===== src/rtl/ahb_bridge_arbiter.sv =====
// Round-robin arbiter that sequences single-beat AHB transfers into the AHB-to-APB bridge.
// Optional data-phase watchdog enabled by defining ARB_TIMEOUT_EN.
module ahb_bridge_arbiter #(
    parameter int NUM_MASTERS    = 4,
    parameter int ADDR_W         = 32,
    parameter int DATA_W         = 32,
    parameter int TIMEOUT_CYCLES = 16
) (
    input  logic                          Hclk,
    input  logic                          Hresetn,
    input  logic [NUM_MASTERS-1:0]        req,
    input  logic [NUM_MASTERS*ADDR_W-1:0] m_addr,
    input  logic [NUM_MASTERS-1:0]        m_write,
    input  logic [NUM_MASTERS*DATA_W-1:0] m_wdata,
    output logic [NUM_MASTERS-1:0]        grant,
    output logic [NUM_MASTERS-1:0]        done,
    output logic                          err,
    output logic [DATA_W-1:0]             rdata,
    output logic                          timeout,
    output logic [ADDR_W-1:0]             Haddr,
    output logic [1:0]                    Htrans,
    output logic                          Hwrite,
    output logic [DATA_W-1:0]             Hwdata,
    output logic                          Hreadyin,
    input  logic                          Hreadyout,
    input  logic [1:0]                    Hresp,
    input  logic [DATA_W-1:0]             Hrdata
);

    localparam int PTR_W = $clog2(NUM_MASTERS);
    localparam logic [1:0] HTRANS_IDLE   = 2'b00;
    localparam logic [1:0] HTRANS_NONSEQ = 2'b10;
    localparam logic [NUM_MASTERS-1:0] ONE_HOT0 = {{(NUM_MASTERS-1){1'b0}}, 1'b1};

    typedef enum logic [1:0] {
        S_IDLE = 2'b00,
        S_ADDR = 2'b01,
        S_DATA = 2'b10
    } state_t;

    state_t                   state_q, state_d;
    logic [NUM_MASTERS-1:0]   grant_q, grant_d;
    logic [NUM_MASTERS-1:0]   done_q, done_d;
    logic                     err_q, err_d;
    logic [DATA_W-1:0]        rdata_q, rdata_d;
    logic [ADDR_W-1:0]        haddr_q, haddr_d;
    logic [1:0]               htrans_q, htrans_d;
    logic                     hwrite_q, hwrite_d;
    logic [DATA_W-1:0]        hwdata_q, hwdata_d;
    logic [DATA_W-1:0]        wdata_lat_q, wdata_lat_d;
    logic [PTR_W-1:0]         owner_q, owner_d;
    logic [PTR_W-1:0]         rr_ptr_q, rr_ptr_d;
    logic [PTR_W-1:0]         rr_next_s;
    logic [PTR_W-1:0]         cand_s;
    logic [PTR_W-1:0]         win_idx_s;
    logic                     win_found_s;

`ifdef ARB_TIMEOUT_EN
    localparam int CNT_W = $clog2(TIMEOUT_CYCLES + 1);
    logic [CNT_W-1:0]         tmo_cnt_q, tmo_cnt_d;
    logic                     timeout_q, timeout_d;
`endif

    // Round-robin search starting at rr_ptr with wrap-around
    always_comb begin
        win_found_s = 1'b0;
        win_idx_s   = '0;
        cand_s      = '0;
        for (int i = 0; i < NUM_MASTERS; i++) begin
            cand_s = PTR_W'((int'(rr_ptr_q) + i) % NUM_MASTERS);
            if (!win_found_s && req[cand_s]) begin
                win_found_s = 1'b1;
                win_idx_s   = cand_s;
            end else begin
                win_found_s = win_found_s;
            end
        end
    end

    // Pointer just past the current owner, so the served master drops to lowest priority
    always_comb begin
        if (owner_q == PTR_W'(NUM_MASTERS - 1)) begin
            rr_next_s = '0;
        end else begin
            rr_next_s = owner_q + {{(PTR_W-1){1'b0}}, 1'b1};
        end
    end

    // Next-state and registered-output logic for the transfer sequencer
    always_comb begin
        state_d     = state_q;
        grant_d     = grant_q;
        done_d      = '0;
        err_d       = 1'b0;
        rdata_d     = rdata_q;
        haddr_d     = haddr_q;
        htrans_d    = htrans_q;
        hwrite_d    = hwrite_q;
        hwdata_d    = hwdata_q;
        wdata_lat_d = wdata_lat_q;
        owner_d     = owner_q;
        rr_ptr_d    = rr_ptr_q;
`ifdef ARB_TIMEOUT_EN
        tmo_cnt_d   = tmo_cnt_q;
        timeout_d   = 1'b0;
`endif
        case (state_q)
            S_IDLE: begin
                if (win_found_s) begin
                    grant_d     = ONE_HOT0 << win_idx_s;
                    owner_d     = win_idx_s;
                    haddr_d     = m_addr[int'(win_idx_s)*ADDR_W +: ADDR_W];
                    hwrite_d    = m_write[win_idx_s];
                    wdata_lat_d = m_wdata[int'(win_idx_s)*DATA_W +: DATA_W];
                    htrans_d    = HTRANS_NONSEQ;
                    state_d     = S_ADDR;
                end else begin
                    htrans_d    = HTRANS_IDLE;
                    state_d     = S_IDLE;
                end
            end
            S_ADDR: begin
                if (Hreadyout) begin
                    htrans_d  = HTRANS_IDLE;
                    hwdata_d  = wdata_lat_q;
                    state_d   = S_DATA;
`ifdef ARB_TIMEOUT_EN
                    tmo_cnt_d = '0;
`endif
                end else begin
                    state_d   = S_ADDR;
                end
            end
            S_DATA: begin
                if (Hreadyout) begin
                    done_d   = grant_q;
                    err_d    = (Hresp != 2'b00);
                    if (!hwrite_q) begin
                        rdata_d = Hrdata;
                    end else begin
                        rdata_d = rdata_q;
                    end
                    rr_ptr_d = rr_next_s;
                    grant_d  = '0;
                    state_d  = S_IDLE;
                end else begin
`ifdef ARB_TIMEOUT_EN
                    // Abort a stalled data phase; rdata keeps its previous value
                    tmo_cnt_d = tmo_cnt_q + {{(CNT_W-1){1'b0}}, 1'b1};
                    if (tmo_cnt_d == CNT_W'(TIMEOUT_CYCLES)) begin
                        timeout_d = 1'b1;
                        done_d    = grant_q;
                        rr_ptr_d  = rr_next_s;
                        grant_d   = '0;
                        state_d   = S_IDLE;
                    end else begin
                        state_d   = S_DATA;
                    end
`else
                    state_d = S_DATA;
`endif
                end
            end
            default: begin
                state_d  = S_IDLE;
                grant_d  = '0;
                htrans_d = HTRANS_IDLE;
            end
        endcase
    end

    // State and output registers, cleared asynchronously by Hresetn
    always_ff @(posedge Hclk or negedge Hresetn) begin
        if (!Hresetn) begin
            state_q     <= S_IDLE;
            grant_q     <= '0;
            done_q      <= '0;
            err_q       <= 1'b0;
            rdata_q     <= '0;
            haddr_q     <= '0;
            htrans_q    <= HTRANS_IDLE;
            hwrite_q    <= 1'b0;
            hwdata_q    <= '0;
            wdata_lat_q <= '0;
            owner_q     <= '0;
            rr_ptr_q    <= '0;
`ifdef ARB_TIMEOUT_EN
            tmo_cnt_q   <= '0;
            timeout_q   <= 1'b0;
`endif
        end else begin
            state_q     <= state_d;
            grant_q     <= grant_d;
            done_q      <= done_d;
            err_q       <= err_d;
            rdata_q     <= rdata_d;
            haddr_q     <= haddr_d;
            htrans_q    <= htrans_d;
            hwrite_q    <= hwrite_d;
            hwdata_q    <= hwdata_d;
            wdata_lat_q <= wdata_lat_d;
            owner_q     <= owner_d;
            rr_ptr_q    <= rr_ptr_d;
`ifdef ARB_TIMEOUT_EN
            tmo_cnt_q   <= tmo_cnt_d;
            timeout_q   <= timeout_d;
`endif
        end
    end

    assign grant    = grant_q;
    assign done     = done_q;
    assign err      = err_q;
    assign rdata    = rdata_q;
    assign Haddr    = haddr_q;
    assign Htrans   = htrans_q;
    assign Hwrite   = hwrite_q;
    assign Hwdata   = hwdata_q;
    // Sole master on this port, so the bridge is never stalled from this side
    assign Hreadyin = 1'b1;
`ifdef ARB_TIMEOUT_EN
    assign timeout  = timeout_q;
`else
    assign timeout  = 1'b0;
`endif

endmodule


===== config.mk =====
export PLATFORM = ihp-sg13g2
export DESIGN_NAME = ahb_bridge_arbiter
export DESIGN_NICKNAME = d
export VERILOG_FILES = /design/src/rtl/ahb_bridge_arbiter.sv
export SDC_FILE = /design/constraint.sdc
export NUM_CORES = 1
export LEC_CHECK = 0
export BUFFER_PORTS_ARGS = -buffer_cell sg13g2_buf_2
export CORE_MARGIN = 35
export CORE_UTILIZATION = 46
export CTS_CLUSTER_DIAMETER = 60
export DETAILED_ROUTE_END_ITERATION = 10
export PLACE_DENSITY = 0.89
export SYNTH_ARGS = -nofsm -noshare
export SYNTH_HDL_FRONTEND = slang
export SYNTH_SLANG_ARGS = --single-unit

===== constraint.sdc =====
create_clock -name Hclk -period 1.2 [get_ports Hclk]
set_clock_uncertainty 0.05 [all_clocks]
set_input_delay 0.18 -clock Hclk [delete_from_list [all_inputs] [get_ports Hclk]]
set_output_delay 0.18 -clock Hclk [all_outputs]
set_load 0.05 [all_outputs]

==> results of run 1 <==
-- state kept, by name, summed over array words and instances (netlist names), 2 cells and up --
signal	flops
wdata_lat_q	32
grant	4
rr_ptr_q	2
Haddr	32
done	4
owner_q	2
state_q	2
rdata	32
Hwdata	32
-- layout make-up --
type | count | area [µm²]
clock buffer | 49 | 1500
clock inverter | 15 | 81.6
fill | 1502 | 10200
inverter | 24 | 132
multi-input combinational | 711 | 7790
sequential | 145 | 7110
tie | 3 | 21.8
timing repair buffer | 657 | 7110
-- per-layer routing --
layer | track usage | vias up
Metal4 | 0.00920 | 14
Metal1 | - | 4742
Metal2 | 0.294 | 4660
Metal5 | 0 | -
Metal3 | 0.165 | 531
-- synthesized netlist by cell type (all sizes together) (2+ instances only) --
| cell type | count | area share |
|---|---|---|
| buf | 90 | 0.073 |
| or2 | 2 | 0.0011 |
| a221oi | 2 | 0.0018 |
| dfrbpq | 145 | 0.44 |
| inv | 24 | 0.0082 |
| a22oi | 19 | 0.013 |
| a21oi | 174 | 0.098 |
| mux2 | 113 | 0.13 |
| or3 | 2 | 0.0016 |
| nand2 | 76 | 0.035 |
| and2 | 23 | 0.013 |
| nand3 | 5 | 0.0028 |
| nor2 | 107 | 0.048 |
| nor2b | 7 | 0.0041 |
| nand3b | 48 | 0.038 |
| o21ai | 44 | 0.025 |
| a21o | 66 | 0.052 |
| nand2b | 20 | 0.017 |
-- cell families (layout without fill, tap and decap cells) --
family | Yosys count | after routing | synth area share
AOI/OAI and AO/OA | 305 | 305 | 0.189
and+or+nand+nor | 292 | 292 | 0.163
DFF | 145 | 145 | 0.439
buffers and inverters | 114 | 745 | 0.0809
muxes | 113 | 113 | 0.127
other | 2 | 3 | 0.000897
xor gates and xnor gates | 1 | 1 | 0.000897
-- power by group through the flow --
stage	registers, W	clock network, W	logic, W
floorplan	0.0130	0	0.00629
global placement	0.0105	0	0.0128
detailed placement	0.0106	0	0.0132
CTS	0.0106	0.00581	0.0137
global route	0.0108	0.00610	0.0149
finish	0.0106	0.00585	0.0140
-- worst reg2reg max path, stage delays in order, from the launching register on --
cell,delay [ns]
dfrbpq_2,0.23
buf_8,0.10
buf_1,0.07
nor2_2,0.04
or3_2,0.23
buf_4,0.13
buf_2,0.13
a22oi_1,0.14
o21ai_1,0.10
-- cells in the final DEF, fill, tap and decap left out, types with 6 or more instances in the layout --
cell type | synthesis | routed
buf_2 | 30 | 447
nand2b_2 | 18 | 18
nand2_1 | 74 | 74
buf_8 | 21 | 85
buf_16 | 2 | 18
mux2_1 | 113 | 113
inv_1 | 23 | 38
dfrbpq_1 | 145 | 143
o21ai_1 | 44 | 44
nand3b_1 | 48 | 48
a21o_1 | 66 | 66
nor2_1 | 105 | 102
a22oi_1 | 19 | 19
a21oi_1 | 172 | 169
and2_1 | 23 | 23
nor2b_1 | 6 | 6
buf_4 | 7 | 29
buf_1 | 30 | 83
dlygate4sd3_1 | 0 | 44
-- what timing repair did --
| action | 4_1_cts | 5_1_grt |
|---|---|---|
| gates resized for setup | 33 | 15 |
| setup buffers | 9 | 6 |
| hold endpoints to repair | 42 | 1 |
| endpoints found under the setup margin | 81 | 88 |
| hold buffers | 43 | 1 |
| pin swaps | 14 | 16 |
-- through the flow --
stage                     worst slack, ns  utilization  std cells  instance area [µm²]
after floorplan                   -0.0419            -        973                16200
after global placement             -0.195        0.620       1484                21100
after detailed placement           -0.255        0.620       1484                21100
after CTS                          -0.104        0.694       1597                23600
after global routing               -0.194        0.699       1604                23800
final                              -0.129        0.699       1604                23800
-- worst min path at each step --
stage	start	to	slack (ns)	depth (start not counted)
floorplan	Hresetn	Haddr[0]	0.23	0
global placement	owner_q[0]	rr_ptr_q[0]	0.24	1
detailed placement	owner_q[0]	rr_ptr_q[0]	0.25	1
CTS	m_addr[81]	Haddr[17]	0.002	3
global route	Hresetn	Hwdata[28]	0.008	1
finish	m_wdata[92]	wdata_lat_q[28]	0.02	3
==> results.cfg, run 1 <==
[routing]
dr.max_layer_used = Metal5
wl_metal4_um = 3920
metal2_length_um = 31400
wl_metal3_um = 24400
routedWlPerCell_um = 37.2
detail-route-antenna-nets = 0
drc_errors = 0
dr.pass1.iters = 4
drt_iter0_drc = 745
dr_total_vias = 9947
vias_per_cell = 6.20
drt_wl_total_um = 59700

[floorplan]
fp.dieH_um = 258
ios = 411
core_area_um2 = 34000
dieArea_um2 = 66400
rows = 48
start_util = 0.477
die-width_um = 258
tapCellCount = 0

[synthesis]
syn_area_per_cell_um2 = 16.7
synthFlopType = dfrbpq_1
postSynthCellCount = 972
yosysSeqAreaShare = 0.439
synth_seq_cells = 145
syn_area_um2 = 16200
ys_warn_count = 1
synth_cell_types = 33

[timing]
tns_ns = -4.97
min_period_ns = 1.33
worstMarginPinSlew_ns = 0.231
whs_ns = 0.0236
rsz0062_at_grt = yes
final_max_slew_viol_count = 0
relSlewSlack = 0.908
drv_fanout = 1
layout_worst_path_cycle_share = 1.11
setup_ws_ns = -0.129
timing.fmax_ghz = 0.752
setup_viol = 71
finalHoldViolCount = 0

[critical_path]
cp_data_required_time_ns = 1.39
critPathCapture = Haddr[6]
cp_num_buf_inv = 4
cp_slowest_cell = dfrbpq_2
path_depth = 8
crit_path_end_kind = register
path_delay_family = buffers and inverters
r2r_cells = 8
crit_path_max_fanout = 8
crit_chain = buf_8 -> buf_1 -> nor2_2 -> or3_2 -> buf_4 -> buf_2 -> a22oi_1 -> o21ai_1
r2r_slack_ns = -0.13
r2r_end = Haddr[6]
cp-startpoint = rr_ptr_q[1]
crit_path_start_kind = register
critPathKind = register to register
worstPathArrival_ns = 1.52
critPathMaxStageDelay_ns = 0.23
reg2reg_from = rr_ptr_q[1]

[flow_run]
maxCapViolCount = 0

[placed_design]
place.gp.congestion = 0.620
dp_hpwl_um = 47100
port-buffer-count = 407

[outcome]
status = finished, violations left
violations = fanout limit, setup timing

[finish]
drive_gt1_frac = 0.384
insertedDiodeCount = 0
final_nets = 1892
area_growth_pct = 46.7

[clock_tree]
cts_tree = done
numCtsBuffers = 49
clk_latency_ns = 0.37
htreeDepth = 5
clkTransAtPathRegs_ns = 0.03
cts-root-buf = buf_8
cts.sinks = 145
cts_buffer_depth = 3

[pwr]
netSwitchingFraction = 0.350
pwr-share-seq = 0.348
p_comb_frac = 0.460
intPower_w = 0.0198
clkPwrFrac = 0.192
power_w = 0.0305
ir_drop_mv = 18.0
switchingPower_w = 0.0107
pwr_density_cell_nw_per_um2 = 1280
p_leak_nw = 875

[hold_path]
min_path_type = input port to register

[grt]
grt_usage = 0.113
antenna_found_initial = 0
grt_pass1_wl_um = 81800
first_global_vias = 9709
grt_max_degree = 17
overflow = 0
Power figures use the tool's default switching activity.
==> inputs of run 2 (changes only) <==
--- a/config.mk
+++ b/config.mk
@@ -10,7 +10,7 @@
 export CORE_UTILIZATION = 46
 export CTS_CLUSTER_DIAMETER = 60
 export DETAILED_ROUTE_END_ITERATION = 10
-export PLACE_DENSITY = 0.89
+export PLACE_DENSITY = 0.9
 export SYNTH_ARGS = -nofsm -noshare
 export SYNTH_HDL_FRONTEND = slang
 export SYNTH_SLANG_ARGS = --single-unit
==> run 2 against run 1 <==
The run still ends with fanout limit, setup timing unresolved. Critical path depth rose by 1. Final area rose by 4.4%. Sequential share of layout area fell by 1.3 points. Worst hold slack got worse by 0.0038 ns. Maximum frequency fell by 2.9%. Non-clock buffer count rose by 38. Combinational power rose by 10%. Register-to-register slack got worse by 0.04 ns. Critical path type unchanged. Highest routed layer unchanged.
==> results.cfg, run 2 (synthesized netlist as in run 1, its figures left out) <==
[grt]
grt_pass1_wl_um = 86400
antenna_found_initial = 0
grt_usage = 0.120
gr-usage-metal2 = 0.308
metal4_usage = 0.0195
use_metal3 = 0.168
overflow = 0
first_global_vias = 10100
grt_max_degree = 17
grt.busiest_layer = Metal2

[floorplan]
core_area_um2 = 34000
tapCellCount = 0
dieArea_um2 = 66400
ios = 411
rows = 48
fp.dieH_um = 258
start_util = 0.477
die-width_um = 258

[clock_tree]
cts_tree = done
cts_buffer_depth = 3
htreeDepth = 5
clkTransAtPathRegs_ns = 0.03
numCtsBuffers = 49
cts-root-buf = buf_8
cts.sinks = 145
clk_latency_ns = 0.38

[critical_path]
path_delay_family = buffers and inverters
worstPathArrival_ns = 1.58
r2r_end = wdata_lat_q[10]
cp_num_buf_inv = 4
critPathCapture = wdata_lat_q[10]
crit_path_max_fanout = 8
path_depth = 9
cp_common_cell = buf_2
critPathMaxStageDelay_ns = 0.19
crit_path_start_kind = register
r2r_cells = 9
critPathKind = register to register
r2r_slack_ns = -0.17
reg2reg_from = rr_ptr_q[0]
cp_data_required_time_ns = 1.41
cp_slowest_cell = dfrbpq_2
crit_path_end_kind = register
cp-startpoint = rr_ptr_q[0]
crit_chain = nand2b_2 -> buf_2 -> a221oi_1 -> buf_2 -> buf_8 -> buf_16 -> nand3b_1 -> a21oi_2 -> a21o_1

[routing]
routedWlPerCell_um = 39.7
drt_wl_total_um = 65200
vias_per_cell = 6.44
dr_total_vias = 10600
dr.pass1.iters = 5
detail-route-antenna-nets = 0
drt_iter0_drc = 970
drc_errors = 0

[pwr]
pwr_density_cell_nw_per_um2 = 1290
p_leak_nw = 851
ir_drop_mv = 25.2

[placed_design]
place.gp.congestion = 0.622
port-buffer-count = 407
dp_hpwl_um = 48300
place_area_um2 = 21100

[timing]
rsz0062_at_grt = yes
worstMarginPinSlew_ns = 0.270
setup_ws_ns = -0.168
finalHoldViolCount = 0
timing.fmax_ghz = 0.731
relSlewSlack = 0.892
layout_worst_path_cycle_share = 1.14
setup_viol = 68
tns_ns = -7.87
min_period_ns = 1.37
final_max_slew_viol_count = 0
drv_fanout = 1

[finish]
final_nets = 1930
drive_gt1_frac = 0.410
final_area_um2 = 24800
insertedDiodeCount = 0
area_growth_pct = 53.2
num-fill-cells = 1364
final_common_cell = buf_2
layout_common_cells = buf_2, a21oi_1, dfrbpq_1, mux2_1, nor2_1

[hold_path]
min_path_type = input port to register

[outcome]
status = finished, violations left
violations = fanout limit, setup timing

[flow_run]
maxCapViolCount = 0
==> run 2: changes by cell type in the layout (fill, tap and decap cells not counted), sizes merged <==
cell,previous run,this run
buf,662,685
dlygate4sd3,44,59
==> run 2: per-stage QoR <==
stage	util	total power (W)	worst slack (ns)	hold slack (ns)	instances
3_5_place_dp	0.622	0.0240	-0.271	0.243	1496
3_3_place_gp	0.622	0.0235	-0.225	0.242	1496
6_report	0.730	0.0320	-0.168	0.0198	1642
5_1_grt	0.730	0.0332	-0.261	-0.00518	1642
4_1_cts	0.713	0.0311	-0.0828	0.00434	1621
2_1_floorplan	-	0.0193	-0.0419	0.227	973
==> run 2: worst min-delay path by stage <==
stage | startpoint | to | slack, ns | depth (start not counted)
global placement | grant[1] | done[1] | 0.24 | 1
finish | m_addr[81] | Haddr[17] | 0.02 | 3
CTS | m_wdata[68] | wdata_lat_q[4] | 0.004 | 4
detailed placement | Htrans[1] | Htrans[1] | 0.24 | 2
global route | m_wdata[7] | wdata_lat_q[7] | -0.005 | 3
floorplan | Hresetn | Haddr[0] | 0.23 | 0
==> run 2: timing repair <==
| item | in CTS | in global routing |
|---|---|---|
| hold buffers | 41 | 18 |
| setup buffers | 22 | 5 |
| setup endpoints to repair | 73 | 99 |
| resized for setup | 82 | 47 |
| cloned | 0 | 0 |
| hold endpoints to repair | 40 | 14 |
| pin swaps | 28 | 20 |
==> run 2: worst register-to-register path, stage delays in order, from the launching register on <==
cell	delay, ns
dfrbpq_2	0.19
nand2b_2	0.12
buf_2	0.09
a221oi_1	0.18
buf_2	0.15
buf_8	0.10
buf_16	0.08
nand3b_1	0.09
a21oi_2	0.07
a21o_1	0.12
==> run 2: final cells by class <==
type	instances	area, µm²	area share
multi-input combinational	711	7950	0.320
clock inverter	15	81.6	0.00329
sequential	145	7110	0.287
clock buffer	49	1500	0.0606
timing repair buffer	695	8010	0.323
inverter	24	132	0.00534
tie	3	21.8	0.000878
==> run 2: power breakdown <==
| group | switching [W] | internal (W) | total [W] |
|---|---|---|---|
| sequential | 0.000934 | 0.00971 | 0.0106 |
| combinational | 0.00837 | 0.00705 | 0.0154 |
| clock | 0.00190 | 0.00399 | 0.00589 |
==> run 2: layer usage <==
metal   share of wire  routed length, µm  vias to the layer above
Metal5       0.000092                  6                        -
Metal4           0.10               6500                        6
Metal3           0.40              25800                      718
Metal2           0.50              32800                     5029
Metal1              -                  -                     4815
==> inputs of run 3 (changes only) <==
--- a/config.mk
+++ b/config.mk
@@ -11,6 +11,7 @@
 export CTS_CLUSTER_DIAMETER = 60
 export DETAILED_ROUTE_END_ITERATION = 10
 export PLACE_DENSITY = 0.9
+export REMOVE_ABC_BUFFERS = 1
 export SYNTH_ARGS = -nofsm -noshare
 export SYNTH_HDL_FRONTEND = slang
 export SYNTH_SLANG_ARGS = --single-unit
==> run 3 against run 2 <==
The flow still finishes with violations (fanout limit, setup timing). Sequential power about the same. Clock power about the same. Worst setup slack worse by 0.0037 ns. Wire length is 4.4% lower. First-iteration DRC count is 4.3% lower. Maximum frequency decreased by 0.27%. Register-to-register slack is essentially flat. Cell count fell by 0.30%. Largest power group unchanged. Via count fell by 3.7%. Non-clock buffer count decreased by 5. Worst hold slack about the same.
==> results.cfg, run 3 (synthesized netlist as in run 1, its figures left out) <==
[outcome]
status = finished, violations left
violations = fanout limit, setup timing

[timing]
setup_ws_ns = -0.172
final_max_slew_viol_count = 0
whs_ns = 0.0197
finalHoldViolCount = 0
rsz0062_at_grt = yes
worstMarginPinSlew_ns = 0.261
drv_fanout = 1
timing.fmax_ghz = 0.729
relSlewSlack = 0.896
tns_ns = -6.99
min_period_ns = 1.37
setup_viol = 66
layout_worst_path_cycle_share = 1.14

[placed_design]
dp_cells = 1499
dp_hpwl_um = 47800
place.gp.congestion = 0.640
port-buffer-count = 407

[flow_run]
maxCapViolCount = 0

[critical_path]
crit_chain = buf_1 -> or2_1 -> a21oi_2 -> or3_2 -> buf_8 -> buf_16 -> buf_1 -> mux2_1 -> a21o_1
critPathKind = register to register
reg2reg_from = rr_ptr_q[1]
crit_path_start_kind = register
crit_path_end_kind = register
cp_num_buf_inv = 4
cp_data_required_time_ns = 1.40
path_delay_family = buffers and inverters
crit_path_max_fanout = 5
cp_slowest_cell = or3_2
cp-startpoint = rr_ptr_q[1]
critPathMaxStageDelay_ns = 0.24
cp_common_cell = buf_1
path_depth = 9
r2r_cells = 9
worstPathArrival_ns = 1.57

[floorplan]
rows = 48
start_util = 0.477
core_area_um2 = 34000
die-width_um = 258
ios = 411
dieArea_um2 = 66400
fp.dieH_um = 258
tapCellCount = 0

[finish]
num-fill-cells = 1406
final_common_cell = buf_2
area_growth_pct = 52.1
final_nets = 1925
utilization = 0.725
drive_gt1_frac = 0.389
layout.cells.non_filler = 1637
layout_common_cells = buf_2, a21oi_1, dfrbpq_1, mux2_1
insertedDiodeCount = 0

[grt]
antenna_found_initial = 0
first_global_vias = 9955
grt_usage = 0.117
grt_pass1_wl_um = 84900
overflow = 0
grt_max_degree = 17

[clock_tree]
cts-root-buf = buf_8
htreeDepth = 5
cts_buffer_depth = 3
cts_tree = done
clk_latency_ns = 0.37
numCtsBuffers = 49
cts.sinks = 145
clkTransAtPathRegs_ns = 0.03

[routing]
drt_iter0_drc = 928
dr.pass1.iters = 6
routedWlPerCell_um = 38.0
vias_per_cell = 6.22
dr_total_vias = 10200
detail-route-antenna-nets = 0
drc_errors = 0
drt_wl_total_um = 62300

[pwr]
ir_drop_mv = 30.6
pwr_density_cell_nw_per_um2 = 1290
power_w = 0.0317
p_leak_nw = 853

[hold_path]
min_path_type = input port to register
holdPathStages = 3
hp-start = m_wdata[83]
[run 3: layout make-up]
cell class	instances	area (µm²)	area share
repair buffers	690	7930	0.322
multi-input cells	711	7840	0.318
flip-flops and latches	145	7110	0.289
clock buffers	49	1500	0.0611
inverters	24	134	0.00545
clock inverters	15	81.6	0.00332
tie cells	3	21.8	0.000884
[run 3: worst paths after layout]
path                                    to  slack [ns]
hold reg to reg                    done[1]        0.24
hold / removal             wdata_lat_q[19]        0.02
setup reg to reg            wdata_lat_q[4]       -0.17
setup / recovery            wdata_lat_q[4]       -0.17
max in group asynchronous         rdata[4]        0.51
min in group asynchronous              err        0.16
[run 3: worst reg2reg max path, stage by stage, from the launching register on]
cell and delay, ns:
dfrbpq_2 0.21, buf_1 0.08, or2_1 0.09, a21oi_2 0.07, or3_2 0.24, buf_8 0.11
buf_16 0.08, buf_1 0.08, mux2_1 0.13, a21o_1 0.11
[run 3: metal layers]
layer | routed length [µm] | GRT usage
Metal4 | 3220 | 0.00907
Metal2 | 31500 | 0.287
Metal3 | 27500 | 0.182
Metal5 | 28 | 0
[run 3: stage by stage]
step	cell area (µm²)	setup WS [ns]
global route	24600	-0.248
CTS	24300	-0.0898
finish	24600	-0.172
detailed placement	21300	-0.315
global placement	21300	-0.183
floorplan	15000	-0.904
[run 3: power by group]
| part | switching (W) | total [W] | internal (W) |
|---|---|---|---|
| registers | 0.000926 | 0.0106 | 0.00971 |
| clock network | 0.00189 | 0.00588 | 0.00399 |
| logic | 0.00816 | 0.0152 | 0.00705 |
[run 3: timing repair]
action	in CTS	in global routing
hold buffers	47	0
resized for setup	53	37
setup buffers	15	20
setup endpoints to repair	89	92
endpoints found under the hold margin	46	0
pin swaps	35	26
